===== config.mk =====
export PLATFORM = asap7
export DESIGN_NAME = uart_tx_arbiter_flat
export DESIGN_NICKNAME = d
export VERILOG_FILES = /design/src/rtl/uart_tx_arbiter_if.sv /design/src/rtl/uart_tx_arbiter.sv /design/src/flat_wrapper.sv
export SDC_FILE = /design/constraint.sdc
export NUM_CORES = 1
export LEC_CHECK = 0
export BUFFER_PORTS_ARGS = -buffer_cell BUFx2_ASAP7_75t_R
export CORE_AREA = 1.2 1.2 8.1 8.3
export CORNER = TC
export CTS_CLUSTER_SIZE = 10
export DETAILED_ROUTE_END_ITERATION = 7
export DIE_AREA = 0 0 9.3 9.5
export GPL_ROUTABILITY_DRIVEN = 1
export PLACE_DENSITY = 0.74
export SYNTH_ARGS = -nofsm -noshare
export SYNTH_HDL_FRONTEND = slang
export SYNTH_SLANG_ARGS = --single-unit

===== constraint.sdc =====
# times in ps, capacitances in fF
create_clock -name clk -period 320 [get_ports clk]
set_clock_uncertainty 5 [all_clocks]
set_input_delay 96 -clock clk [delete_from_list [all_inputs] [get_ports clk]]
set_output_delay 96 -clock clk [all_outputs]
set_load 10 [all_outputs]

===== src/rtl/uart_tx_arbiter_if.sv =====
// Requester byte streams, UART bus write channel and arbiter status, bundled for uart_tx_arbiter.
// master: arbiter side. slave: requesters, UART bus and status observers.
interface uart_tx_arbiter_if;
   logic        req0_valid;
   logic        req0_ready;
   logic [7:0]  req0_data;
   logic        req0_last;
   logic        req1_valid;
   logic        req1_ready;
   logic [7:0]  req1_data;
   logic        req1_last;
   logic        m_valid;
   logic        m_ready;
   logic [3:0]  m_wstrb;
   logic [31:0] m_addr;
   logic [31:0] m_wdata;
   logic [1:0]  grant;
   logic        busy;

   modport master (
      input  req0_valid, req0_data, req0_last,
      input  req1_valid, req1_data, req1_last,
      input  m_ready,
      output req0_ready, req1_ready,
      output m_valid, m_wstrb, m_addr, m_wdata,
      output grant, busy
   );

   modport slave (
      output req0_valid, req0_data, req0_last,
      output req1_valid, req1_data, req1_last,
      output m_ready,
      input  req0_ready, req1_ready,
      input  m_valid, m_wstrb, m_addr, m_wdata,
      input  grant, busy
   );
endinterface


===== src/rtl/uart_tx_arbiter.sv =====
// Round-robin, packet-locked arbiter feeding two byte streams into UART data-register writes; programs the divider after reset.
// Latency: byte accepted in IDLE, bus write issued next cycle; at most one byte per 2 cycles.
// Backpressure: m_ready low stalls in WRITE with req*_ready low. Optional lock timeout: UART_TX_ARB_TIMEOUT_EN.
module uart_tx_arbiter #(
   parameter logic [31:0] CLK_DIV   = 32'd104,
   parameter logic [31:0] BASE_ADDR = 32'h0200_0000
`ifdef UART_TX_ARB_TIMEOUT_EN
   ,
   parameter logic [15:0] LOCK_TIMEOUT = 16'd1000
`endif
) (
   input  logic               clk,
   input  logic               reset,
   uart_tx_arbiter_if.master  bus
);

   typedef enum logic [1:0] {
      ST_CFG   = 2'd0,
      ST_IDLE  = 2'd1,
      ST_WRITE = 2'd2
   } state_t;

   state_t      state_q, state_d;
   logic        m_valid_q, m_valid_d;
   logic [31:0] m_addr_q, m_addr_d;
   logic [31:0] m_wdata_q, m_wdata_d;
   logic [3:0]  m_wstrb_q, m_wstrb_d;
   logic [1:0]  grant_q, grant_d;
   logic        lock_q, lock_d;
   logic        rr_ptr_q, rr_ptr_d;
   logic        last_q, last_d;

   logic        owner;
   logic        cand;
   logic        cand_vld;
   logic [7:0]  cand_data;
   logic        cand_last;
   logic        accept;
   logic        timeout_hit;

   // grant is one-hot, so bit 1 alone names the owner while locked
   assign owner = grant_q[1];

   always_comb begin
      cand = 1'b0;
      if (lock_q)
         cand = owner;
      else if (bus.req0_valid && bus.req1_valid)
         cand = rr_ptr_q;
      else
         cand = bus.req1_valid;
      cand_vld  = cand ? bus.req1_valid : bus.req0_valid;
      cand_data = cand ? bus.req1_data  : bus.req0_data;
      cand_last = cand ? bus.req1_last  : bus.req0_last;
   end

`ifdef UART_TX_ARB_TIMEOUT_EN
   logic [15:0] lock_cnt_q, lock_cnt_d;

   assign timeout_hit = (state_q == ST_IDLE) && lock_q && (lock_cnt_q == LOCK_TIMEOUT);

   always_comb begin
      lock_cnt_d = lock_cnt_q;
      if (accept || timeout_hit)
         lock_cnt_d = 16'd0;
      else if ((state_q == ST_IDLE) && lock_q && !cand_vld)
         lock_cnt_d = lock_cnt_q + 16'd1;
   end

   always_ff @(posedge clk) begin
      if (reset)
         lock_cnt_q <= 16'd0;
      else
         lock_cnt_q <= lock_cnt_d;
   end
`else
   assign timeout_hit = 1'b0;
`endif

   // the release cycle of a timed-out lock accepts nothing
   assign accept         = (state_q == ST_IDLE) && cand_vld && !timeout_hit;
   assign bus.req0_ready = accept && !cand;
   assign bus.req1_ready = accept && cand;

   always_comb begin
      state_d   = state_q;
      m_valid_d = m_valid_q;
      m_addr_d  = m_addr_q;
      m_wdata_d = m_wdata_q;
      m_wstrb_d = m_wstrb_q;
      grant_d   = grant_q;
      lock_d    = lock_q;
      rr_ptr_d  = rr_ptr_q;
      last_d    = last_q;
      case (state_q)
         ST_CFG: begin
            if (!m_valid_q) begin
               m_valid_d = 1'b1;
               m_addr_d  = BASE_ADDR;
               m_wstrb_d = 4'hF;
               m_wdata_d = CLK_DIV;
            end else if (bus.m_ready) begin
               m_valid_d = 1'b0;
               state_d   = ST_IDLE;
            end
         end
         ST_IDLE: begin
            if (timeout_hit) begin
               lock_d   = 1'b0;
               grant_d  = 2'b00;
               rr_ptr_d = ~owner;
            end else if (accept) begin
               last_d    = cand_last;
               grant_d   = cand ? 2'b10 : 2'b01;
               lock_d    = !cand_last;
               m_valid_d = 1'b1;
               m_addr_d  = BASE_ADDR + 32'd4;
               m_wstrb_d = 4'b0001;
               m_wdata_d = {24'h0, cand_data};
               state_d   = ST_WRITE;
            end
         end
         ST_WRITE: begin
            if (m_valid_q && bus.m_ready) begin
               m_valid_d = 1'b0;
               state_d   = ST_IDLE;
               if (last_q) begin
                  lock_d   = 1'b0;
                  grant_d  = 2'b00;
                  rr_ptr_d = ~owner;
               end
            end
         end
         default: state_d = ST_CFG;
      endcase
   end

   always_ff @(posedge clk) begin
      if (reset) begin
         state_q   <= ST_CFG;
         m_valid_q <= 1'b0;
         m_addr_q  <= 32'h0;
         m_wdata_q <= 32'h0;
         m_wstrb_q <= 4'h0;
         grant_q   <= 2'b00;
         lock_q    <= 1'b0;
         rr_ptr_q  <= 1'b0;
         last_q    <= 1'b0;
      end else begin
         state_q   <= state_d;
         m_valid_q <= m_valid_d;
         m_addr_q  <= m_addr_d;
         m_wdata_q <= m_wdata_d;
         m_wstrb_q <= m_wstrb_d;
         grant_q   <= grant_d;
         lock_q    <= lock_d;
         rr_ptr_q  <= rr_ptr_d;
         last_q    <= last_d;
      end
   end

   assign bus.m_valid = m_valid_q;
   assign bus.m_addr  = m_addr_q;
   assign bus.m_wdata = m_wdata_q;
   assign bus.m_wstrb = m_wstrb_q;
   assign bus.grant   = grant_q;
   assign bus.busy    = (state_q != ST_IDLE);

endmodule


===== src/flat_wrapper.sv =====
// flat-port wrapper written by rule: the top's interface ports become plain ports
module uart_tx_arbiter_flat 
#(
   parameter logic [31:0] CLK_DIV   = 32'd104,
   parameter logic [31:0] BASE_ADDR = 32'h0200_0000

)
  (clk, reset, bus_req0_valid, bus_req0_data, bus_req0_last, bus_req1_valid, bus_req1_data, bus_req1_last, bus_m_ready, bus_req0_ready, bus_req1_ready, bus_m_valid, bus_m_wstrb, bus_m_addr, bus_m_wdata, bus_grant, bus_busy);
  uart_tx_arbiter_if bus_i ();
  input  logic clk;
  input  logic reset;
  input wire logic [$bits(bus_i.req0_valid)-1:0] bus_req0_valid;
  input wire logic [$bits(bus_i.req0_data)-1:0] bus_req0_data;
  input wire logic [$bits(bus_i.req0_last)-1:0] bus_req0_last;
  input wire logic [$bits(bus_i.req1_valid)-1:0] bus_req1_valid;
  input wire logic [$bits(bus_i.req1_data)-1:0] bus_req1_data;
  input wire logic [$bits(bus_i.req1_last)-1:0] bus_req1_last;
  input wire logic [$bits(bus_i.m_ready)-1:0] bus_m_ready;
  output wire logic [$bits(bus_i.req0_ready)-1:0] bus_req0_ready;
  output wire logic [$bits(bus_i.req1_ready)-1:0] bus_req1_ready;
  output wire logic [$bits(bus_i.m_valid)-1:0] bus_m_valid;
  output wire logic [$bits(bus_i.m_wstrb)-1:0] bus_m_wstrb;
  output wire logic [$bits(bus_i.m_addr)-1:0] bus_m_addr;
  output wire logic [$bits(bus_i.m_wdata)-1:0] bus_m_wdata;
  output wire logic [$bits(bus_i.grant)-1:0] bus_grant;
  output wire logic [$bits(bus_i.busy)-1:0] bus_busy;
  assign bus_i.req0_valid = bus_req0_valid;
  assign bus_i.req0_data = bus_req0_data;
  assign bus_i.req0_last = bus_req0_last;
  assign bus_i.req1_valid = bus_req1_valid;
  assign bus_i.req1_data = bus_req1_data;
  assign bus_i.req1_last = bus_req1_last;
  assign bus_i.m_ready = bus_m_ready;
  assign bus_req0_ready = bus_i.req0_ready;
  assign bus_req1_ready = bus_i.req1_ready;
  assign bus_m_valid = bus_i.m_valid;
  assign bus_m_wstrb = bus_i.m_wstrb;
  assign bus_m_addr = bus_i.m_addr;
  assign bus_m_wdata = bus_i.m_wdata;
  assign bus_grant = bus_i.grant;
  assign bus_busy = bus_i.busy;
  uart_tx_arbiter #(.CLK_DIV(CLK_DIV), .BASE_ADDR(BASE_ADDR)) u_core (.clk(clk), .reset(reset), .bus(bus_i));
endmodule

==> results.md, run 1 <==
* Outcome: finished, violations left
* Violated checks: setup timing
* CTS Hold Bufs at 0
* GR Util M4 at 0.0338
* Largest fanout on the critical path at 3
* Die area at 88.4 µm²
* Startpoint Class: register
* TritonRoute pass-1 iters at 3
* Post-synthesis area per instance at 0.104 µm²
* Gpl congestion at 0.501
* Clk root buf: BUFx2
* Hold path endpoint: u_core.last_q
* Critical Path Max Stage Delay at 62 ps
* RSZ-0062 raised after global routing: true
* Busiest grt layer: M2
* Maximum root-to-sink buffer count at 2
* R2R cell count at 8
* Routed via count at 1372
* Core Box Area at 46.3 µm²
* Die height at 9.50 µm
* Slew of the pin with the lowest slew margin at 104 ps
* CTS tree: built
* Final hold vios at 0
* Max cap viols at 0
* Slowest stage cell, crit path: DFFHQNx1
* Most numerous cell in the Yosys netlist: BUFx2
* RR Startpoint: u_core.bus.grant[1]
* Post-DR vias/cell at 5.03
* Growth of design area from synthesis to finish at 20.4%
* Ant diodes at 0
* Post-Syn Area at 18.1 µm²
* Worst hold path class: register to register
* Ys async rst share at 0
* Design Area, Final at 21.8 µm²
* Hold path cells at 1
* GRT Util Overall at 0.0574
* I/O pin cnt at 97
* Crit share post-route at 1.06
* Crit path cell chain: BUFx3 -> INVx2 -> OR3x1 -> AND3x2 -> AND2x4 -> BUFx6f
* Post-synthesis sequential area ratio at 0.306
* CTS clk-pin slew, worst paths at 33 ps
* GR Util M3 at 0.103
* Detailed-placement wirelength estimate at 339 µm
* Yosys warning count at 1
* Row Count at 25
* Pwr dens at 9650 mW/mm²
* Slew headroom at 0.676
* DRT iter0 DRCs at 39
* Synthesized flop and latch total at 19
* Top-area cell type share of the netlist area at 0.306
* Gr ovfl total at 0
* Final core utilization at 0.471
* Largest net degree at the start of global routing at 18
* Nets@finish at 247
* CP endpoint kind: output pin
* Port buffer count at 42
* Die width at 9.30 µm
* Placement Cell Area at 21.1 µm²
* Syn Inst Count at 174
* Synth cell count leaders: 59 x BUFx2, 20 x INVx1, 19 x DFFHQNx1
* Share of layout cells above drive strength 1 at 0.413
* P_leak at 19.1 nW
* Final setup fails at 2
* WP data arrival at 239 ps
* First-pass GRT wire length at 637 µm
* Setup TNS at -40.3 ps
* R2r setup slk at 61 ps
* Antenna viol nets, final at 0
* Crit Path Category: register to output pin
* Vias in the first global route at 1401
* Clock latency on the worst-skew pair at 45 ps
* Slew Limit Fails at 0
* R2R Path End: u_core.lock_q
* M2 track demand over resource at 0.114
* Period minus WS final at 340 ps
* Highest Clock Rate at 2.94 GHz
* Post-synthesis cell type count at 23
* Data required, critical path at 219 ps
* # DRC at 0
* CTS H-tree depth at 1
* Worst Hold Launch: u_core.last_q
* Final wirelength at 409 µm
* CTS Buf Count at 3
* Worst setup margin at -20.3 ps
* Wirelength per Cell at 1.50 µm
* Peak supply drop at 1.61 mV
* Initial cell density of the core at 0.392
* # clock sinks at 19
* Top cells by area in the synthesized netlist: DFFHQNx1 31%, BUFx2 24%, AO21x1 8.2%, OA211x2 7.1%, AND2x2 5.8%
* Ys flop type: DFFHQNx1
* Post-synth top area cell: DFFHQNx1
[placed cells by master (no fill, tap or decap), drive strengths merged]
cell type and n:
AND2 14, AND3 6, AO21 18, AOI21 1
AOI211 1, BUF 57, DFFHQN 19, INV 21
NAND2 3, NAND3 1, NOR2 1, OA21 6
OA211 11, OAI21 1, OR2 1, OR3 8
TIELO 54
[report_power, final]
part           internal [mW]  total (mW)  switching [mW]
registers             0.0756      0.0774         0.00184
logic                 0.0221      0.0995          0.0773
clock network         0.0128      0.0338          0.0210
[how the worst max path moves through the flow]
| stage | from | endpoint | slack [ps] | cells past startpoint |
|---|---|---|---|---|
| 2_1_floorplan | bus_req0_valid | bus_req0_ready | 6 | 4 |
| 3_3_place_gp | bus_req0_valid | bus_req1_ready | -7 | 5 |
| 3_5_place_dp | bus_req0_valid | bus_req1_ready | -8 | 5 |
| 4_1_cts | u_core.bus.grant[1] | bus_req1_ready | -20 | 6 |
| 5_1_grt | u_core.bus.grant[1] | bus_req1_ready | -31 | 6 |
| 6_report | u_core.bus.grant[1] | bus_req0_ready | -20 | 6 |
[registers in the layout (all words and copies together), names as in the netlist]
name and cells:
u_core.bus.grant 2, u_core.bus.m_addr 1, u_core.bus.m_valid 1, u_core.bus.m_wdata 8
u_core.bus.m_wstrb 2, u_core.last_q 1, u_core.lock_q 1, u_core.rr_ptr_q 1
u_core.state_q 2
[repair_timing]
action	in CTS	in global routing
setup endpoints to repair	2	2
pin swaps	1	0
setup buffers	3	0
resized for setup	6	0
gates cloned	0	0
[metrics by stage]
stage / setup slack, ps / hold WS, ps / total power, mW / cells
floorplan: 6.22 / 50.3 / 0.177 / 227
global placement: -7.37 / 53.8 / 0.179 / 266
detailed placement: -7.87 / 54.0 / 0.179 / 266
CTS: -20.1 / 53.1 / 0.212 / 273
global route: -31.1 / 49.4 / 0.218 / 273
finish: -20.3 / 52.9 / 0.211 / 273
[metal layers]
metal | wire length [µm] | share of wire
M2 | 154 | 0.38
M3 | 164 | 0.40
M4 | 50 | 0.12
M5 | 40 | 0.098
M6 | 0 | 0
M7 | 0 | 0
[area by class of cell]
cell class / instances / area (µm²)
clock buffer: 4 / 0.292
multi-input combinational: 72 / 7.07
timing repair buffer: 53 / 4.17
sequential: 19 / 5.54
inverter: 21 / 0.933
fill: 280 / 24.5
tie: 54 / 2.36
tap: 50 / 1.46
[worst max-delay path: cells and delay by family (launching register included)]
kind                   cells  cell delay, ps
flip-flops                 1              62
buffers and inverters      3              55
AND/OR/NAND/NOR            3              74
[logic make-up after synthesis]
logic type	Yosys count	synth area share
AO/OA/AOI/OAI	38	0.215
buffers and inverters	82	0.302
flip-flops	19	0.306
other	1	0.00241
AND/OR/NAND/NOR	34	0.175
Power figures use the tool's default switching activity.
==> run 2: changes to the inputs <==
--- a/config.mk
+++ b/config.mk
@@ -13,5 +13,5 @@
 export DIE_AREA = 0 0 9.3 9.5
 export GPL_ROUTABILITY_DRIVEN = 1
-export PLACE_DENSITY = 0.74
+export PLACE_DENSITY = 0.76
 export SYNTH_ARGS = -nofsm -noshare
 export SYNTH_HDL_FRONTEND = slang
==> constraint.sdc (replaced) <==
# times in ps, capacitances in fF
create_clock -name clk -period 320 [get_ports clk]
set_clock_uncertainty 5 [all_clocks]
set_input_delay 32 -clock clk [delete_from_list [all_inputs] [get_ports clk]]
set_output_delay 32 -clock clk [all_outputs]
set_load 10 [all_outputs]
==> run 2 against run 1 <==
  * The run now ends clean
  * Power grew 4.0%
  * Core utilization shrank 1.7 points
  * Count of clock-buffer cells in the layout is the same
  * Largest cell class unchanged
  * Cell count shrank 3.7%
  * Register-to-register slack is essentially flat
  * Maximum frequency grew 10%
  * Setup slack gained 32 ps
  * Die area is the same
  * Sequential power is essentially flat
==> results.md, run 2 (synthesized netlist as in run 1, its figures left out) <==
* Outcome: completed (was finished, violations left)
* Slowest stage cell, crit path: DFFHQNx1 (unchanged)
* # clock sinks at 19 (unchanged)
* Final hold vios at 0 (unchanged)
* Period minus WS final at 309 ps (was 340 ps)
* CP endpoint kind: output pin (unchanged)
* Area occupied by registers at 5.54 µm² (unchanged)
* Row Count at 25 (unchanged)
* Ant diodes at 0 (unchanged)
* GR Util M4 at 0.0324 (was 0.0338)
* CTS Buf Count at 3 (unchanged)
* Clk root buf: BUFx2 (unchanged)
* Slew of the pin with the lowest slew margin at 102 ps (was 104 ps)
* WP data arrival at 272 ps (was 239 ps)
* WL M3 at 143 µm (was 164 µm)
* CTS clk-pin slew, worst paths at 31 ps (was 33 ps)
* Wirelength per Cell at 1.47 µm (was 1.50 µm)
* CTS tree: built (unchanged)
* Maximum root-to-sink buffer count at 2 (unchanged)
* Commonest non-fill, non-tap cell in the layout: TIELOx1 (unchanged)
* Largest fanout on the critical path at 14 (was 3)
* Die height at 9.50 µm (unchanged)
* Die width at 9.30 µm (unchanged)
* P_leak at 17.2 nW (was 19.1 nW)
* GRT Util Overall at 0.0540 (was 0.0574)
* TritonRoute pass-1 iters at 3 (unchanged)
* Critical Path Max Stage Delay at 67 ps (was 62 ps)
* Setup TNS at 0 ps (was -40.3 ps)
* Crit path cell chain: OR2x2 -> AO21x2 -> AND3x4 -> AND2x4 -> BUFx3 (was BUFx3 -> INVx2 -> OR3x1 -> AND3x2 -> AND2x4 -> BUFx6f)
* Largest net degree at the start of global routing at 18 (unchanged)
* Peak supply drop at 2.02 mV (was 1.61 mV)
* RSZ-0062 raised after global routing: false (was true)
* Post CTS Setup Buffer Count at 0 (was 3)
* Nets@finish at 237 (was 247)
* DRT iter0 DRCs at 22 (was 39)
* Largest delay contributor family on the critical path: simple AND/OR/NAND/NOR gates (unchanged)
* Vias in the first global route at 1323 (was 1401)
* Die area at 88.4 µm² (unchanged)
* Max reg flops at 8 (unchanged)
* Detailed-placement wirelength estimate at 323 µm (was 339 µm)
* CTS H-tree depth at 1 (unchanged)
* Highest Clock Rate at 3.24 GHz (was 2.94 GHz)
* Pwr dens at 10400 mW/mm² (was 9650 mW/mm²)
* Busiest grt layer: M2 (unchanged)
* Startpoint Class: register (unchanged)
* Worst hold path class: primary input to register (was register to register)
* Final wirelength at 387 µm (was 409 µm)
* Crit share post-route at 0.964 (was 1.06)
* GR Util M3 at 0.0885 (was 0.103)
* Core Box Area at 46.3 µm² (unchanged)
* Final core utilization at 0.455 (was 0.471)
* Multi-input gate area at 7.17 µm² (was 7.07 µm²)
* Data required, critical path at 283 ps (was 219 ps)
* Crit Path Category: register to output pin (unchanged)
* I/O pin cnt at 97 (unchanged)
* Gr ovfl total at 0 (unchanged)
* Buf/Inv on CP at 1 (was 3)
* DR WL M4 at 46 µm (was 50 µm)
* Overall power at 0.219 mW (was 0.211 mW)
* Slew Limit Fails at 0 (unchanged)
* Routed via count at 1320 (was 1372)
* Slew headroom at 0.681 (was 0.676)
* M2 track demand over resource at 0.117 (was 0.114)
* Share of layout cells above drive strength 1 at 0.385 (was 0.413)
* Max cap viols at 0 (unchanged)
* Growth of design area from synthesis to finish at 16.2% (was 20.4%)
* First-pass GRT wire length at 607 µm (was 637 µm)
* M2 Wirelength at 154 µm (unchanged)
* Fillers at 288 (was 280)
* Port buffer count at 42 (unchanged)
* Clock latency on the worst-skew pair at 47 ps (was 45 ps)
* Post-DR vias/cell at 5.02 (was 5.03)
* Antenna viol nets, final at 0 (unchanged)
* Initial cell density of the core at 0.392 (unchanged)
* Gpl congestion at 0.504 (was 0.501)
* Highest-count cells in the layout ignoring fill and taps: 54 x TIELOx1, 44 x BUFx2, 20 x INVx1 (unchanged)
* # DRC at 0 (unchanged)
* Final setup fails at 0 (was 2)
[run 2: final timing paths]
kind                 start  slack (ps)  cells past startpoint           endpoint
max          u_core.lock_q          11                      5     bus_req0_ready
min                  reset           3                      3  u_core.state_q[0]
max reg2reg  u_core.lock_q          63                      5      u_core.lock_q
min reg2reg  u_core.last_q          52                      1      u_core.last_q
[run 2: per-stage QoR]
step / cells / hold WS (ps) / instance area (µm²) / setup WS [ps]
3_5_place_dp: 258 / 42.9 / 20.4 / 49.9
3_3_place_gp: 258 / 42.8 / 20.4 / 52.0
6_report: 263 / 3.48 / 21.1 / 11.5
4_1_cts: 263 / 2.42 / 21.0 / 3.88
2_1_floorplan: 227 / 21.7 / 20.4 / 59.0
5_1_grt: 263 / 1.72 / 21.1 / 1.45
[run 2: layout make-up]
class | instances | area share
clock buffers | 4 | 0.0201
flip-flops and latches | 19 | 0.263
multi-input cells | 72 | 0.341
repair buffers | 43 | 0.150
well taps | 50 | 0.0693
tie cells | 54 | 0.112
inverters | 21 | 0.0443
[run 2: timing repair]
| item | 4_1_cts | 5_1_grt |
|---|---|---|
| hold buffers | 1 | 0 |
| endpoints found under the hold margin | 2 | 0 |
| resized for setup | 1 | 2 |
| setup endpoints to repair | 2 | 2 |
[run 2: report_power, final]
| group | switching [mW] | leakage, nW | total (mW) | internal [mW] |
|---|---|---|---|---|
| clock | 0.0219 | 0.512 | 0.0447 | 0.0227 |
| combinational | 0.0765 | 12.5 | 0.0968 | 0.0203 |
| sequential | 0.00200 | 4.24 | 0.0776 | 0.0755 |
[run 2: metal layers]
metal,part of all wire,vias to the layer above
M1,-,527
M7,0,-
M3,0.37,122
M6,0,0
M4,0.12,45
M5,0.11,0
M2,0.40,626
[run 2: worst reg2reg max path: stages (launching register included)]
cell and delay (ps):
DFFHQNx1 67, OR2x2 35, AO21x2 32, NAND3x1 52, AND3x1 38, OA21x2 22
==> run 3: changes to the inputs <==
CTS_BUF_LIST = BUFx8_ASAP7_75t_R BUFx16f_ASAP7_75t_R   (was default)
==> run 3 against run 2 <==
  * Sequential share of layout area shrank 0.16 points
  * Hold slack gained 6.5 ps
  * Clock power grew 24%
  * Critical endpoint unchanged
  * Largest cell class unchanged
==> results.md, run 3 (synthesized netlist as in run 1, its figures left out) <==
* Hold path endpoint: u_core.state_q[0] (unchanged)
* CTS Buf Count at 3 (unchanged)
* I/O pin cnt at 97 (unchanged)
* Clk root buf: BUFx8 (was BUFx2)
* Nets@finish at 237 (unchanged)
* Max cap viols at 0 (unchanged)
* Cells after DPL at 258 (unchanged)
* Max reg flops at 8 (unchanged)
* Final wirelength at 389 µm (was 387 µm)
* Die area at 88.4 µm² (unchanged)
* Outcome: completed (unchanged)
* Placement Cell Area at 20.4 µm² (unchanged)
* Worst hold path class: primary input to register (unchanged)
* Initial cell density of the core at 0.392 (unchanged)
* Slew Limit Fails at 0 (unchanged)
* R2R Path End: u_core.lock_q (unchanged)
* # DRC at 0 (unchanged)
* Slew headroom at 0.679 (was 0.681)
* Ant diodes at 0 (unchanged)
* Crit Path Category: register to output pin (unchanged)
* R2R cell count at 5 (unchanged)
* Hold path cells at 3 (unchanged)
* Antenna viol nets, final at 0 (unchanged)
* Gr ovfl total at 0 (unchanged)
* Routed via count at 1325 (was 1320)
* Startpoint Class: register (unchanged)
* Die width at 9.30 µm (unchanged)
* Overall power at 0.231 mW (was 0.219 mW)
* Data required, critical path at 283 ps (about the same)
* RSZ-0062 raised after global routing: false (unchanged)
* R2r setup slk at 65 ps (was 63 ps)
* Peak supply drop at 2.56 mV (was 2.02 mV)
* Commonest non-fill, non-tap cell in the layout: TIELOx1 (unchanged)
* CTS clk-pin slew, worst paths at 14 ps (was 31 ps)
* Non-filler instance count after layout at 263 (unchanged)
* WP data arrival at 272 ps (about the same)
* Clock latency on the worst-skew pair at 44 ps (was 47 ps)
* Final setup fails at 0 (unchanged)
* Row Count at 25 (unchanged)
* Highest-count cells in the layout ignoring fill and taps: 54 x TIELOx1, 43 x BUFx2, 20 x INVx1 (was 54 x TIELOx1, 44 x BUFx2, 20 x INVx1)
* Crit share post-route at 0.964 (about the same)
* Share of layout cells above drive strength 1 at 0.385 (unchanged)
* Pwr dens at 10900 mW/mm² (was 10400 mW/mm²)
* GRT Util Overall at 0.0540 (about the same)
* P_leak at 17.4 nW (was 17.2 nW)
* Growth of design area from synthesis to finish at 16.9% (was 16.2%)
* WL M3 at 145 µm (was 143 µm)
* Highest Clock Rate at 3.24 GHz (about the same)
* Die height at 9.50 µm (unchanged)
* Maximum root-to-sink buffer count at 2 (unchanged)
* TritonRoute pass-1 iters at 3 (unchanged)
* Vias in the first global route at 1325 (was 1323)
* Setup TNS at 0 ps (unchanged)
* Gpl congestion at 0.504 (unchanged)
* DP Worst Slack at 49.9 ps (unchanged)
* Core Box Area at 46.3 µm² (unchanged)
* Worst Hold Launch: reset (unchanged)
* Detailed-placement wirelength estimate at 323 µm (unchanged)
* Largest fanout on the critical path at 14 (unchanged)
* Wirelength per Cell at 1.48 µm (was 1.47 µm)
* First-pass GRT wire length at 605 µm (was 607 µm)
* Post-DR vias/cell at 5.04 (was 5.02)
* DRT iter0 DRCs at 22 (unchanged)
* # clock sinks at 19 (unchanged)
* DR WL M4 at 47 µm (was 46 µm)
* CTS H-tree depth at 1 (unchanged)
* Largest net degree at the start of global routing at 18 (unchanged)
* RR Startpoint: u_core.lock_q (unchanged)
* CTS tree: built (unchanged)
* Period minus WS final at 309 ps (about the same)
* Slew of the pin with the lowest slew margin at 103 ps (was 102 ps)
* M2 Wirelength at 153 µm (was 154 µm)
* Final hold vios at 0 (unchanged)
* Design Area, Final at 21.2 µm² (was 21.1 µm²)
* CP endpoint kind: output pin (unchanged)
* Port buffer count at 42 (unchanged)
* Worst setup margin at 11.5 ps (about the same)
==> run 3: cell count changes in the layout (fill, tap and decap cells not counted), sizes merged <==
| cell | before | now |
|---|---|---|
| INV | 21 | 22 |
| BUF | 47 | 46 |
==> run 3: final cells by class <==
class | count | area (µm²)
Multi-Input combinational cell | 72 | 7.17
Timing Repair Buffer | 43 | 3.13
Clock buffer | 3 | 0.525
Clock inverter | 1 | 0.0583
Sequential cell | 19 | 5.54
Tap cell | 50 | 1.46
Inverter | 21 | 0.933
Fill cell | 293 | 25.1
Tie cell | 54 | 2.36
==> run 3: where the power goes <==
| group | total (mW) | leakage [nW] | switching (mW) | internal, mW |
|---|---|---|---|---|
| Combinational | 0.0967 | 12.4 | 0.0765 | 0.0202 |
| Sequential | 0.0785 | 4.24 | 0.00200 | 0.0765 |
| Clock | 0.0553 | 0.767 | 0.0226 | 0.0327 |
==> run 3: metrics by stage <==
| stage | hold WS (ps) | util |
|---|---|---|
| 3_5_place_dp | 42.9 | 0.441 |
| 6_report | 9.95 | 0.458 |
| 2_1_floorplan | 21.7 | - |
| 3_3_place_gp | 42.8 | 0.441 |
| 5_1_grt | 10.2 | 0.458 |
| 4_1_cts | 9.73 | 0.455 |
==> run 3: timing repair <==
action                     in CTS  in global routing
setup endpoints to repair       0                  2
gates resized for setup         0                  1
hold buffers                    1                  0
hold endpoints to repair        2                  0
setup buffers                   0                  0
==> run 3: per-layer routing <==
layer  global-route usage  vias to the layer above  share of wire
M5                 0.0286                        0           0.11
M3                 0.0888                      127           0.37
M6                      0                        0              0
M7                      0                        -              0
M1                      -                      527              -
M4                 0.0338                       45           0.12
M2                  0.116                      626           0.39
==> run 3: how the worst max path moves through the flow <==
| stage | from | end | slack (ps) | depth (start not counted) |
|---|---|---|---|---|
| floorplan | u_core.bus.grant[1] | u_core.bus.grant[1] | 59 | 6 |
| global placement | u_core.lock_q | bus_req1_ready | 52 | 5 |
| detailed placement | u_core.lock_q | bus_req1_ready | 50 | 5 |
| CTS | u_core.lock_q | bus_req1_ready | 0.3 | 5 |
| global route | u_core.lock_q | bus_req0_ready | 4 | 5 |
| finish | u_core.lock_q | bus_req0_ready | 11 | 5 |
==> run 3: critical path: stages, from the launching register on <==
cell and delay [ps]:
DFFHQNx1 61, OR2x2 35, AO21x2 31, AND3x4 38, AND2x4 25, BUFx2 35
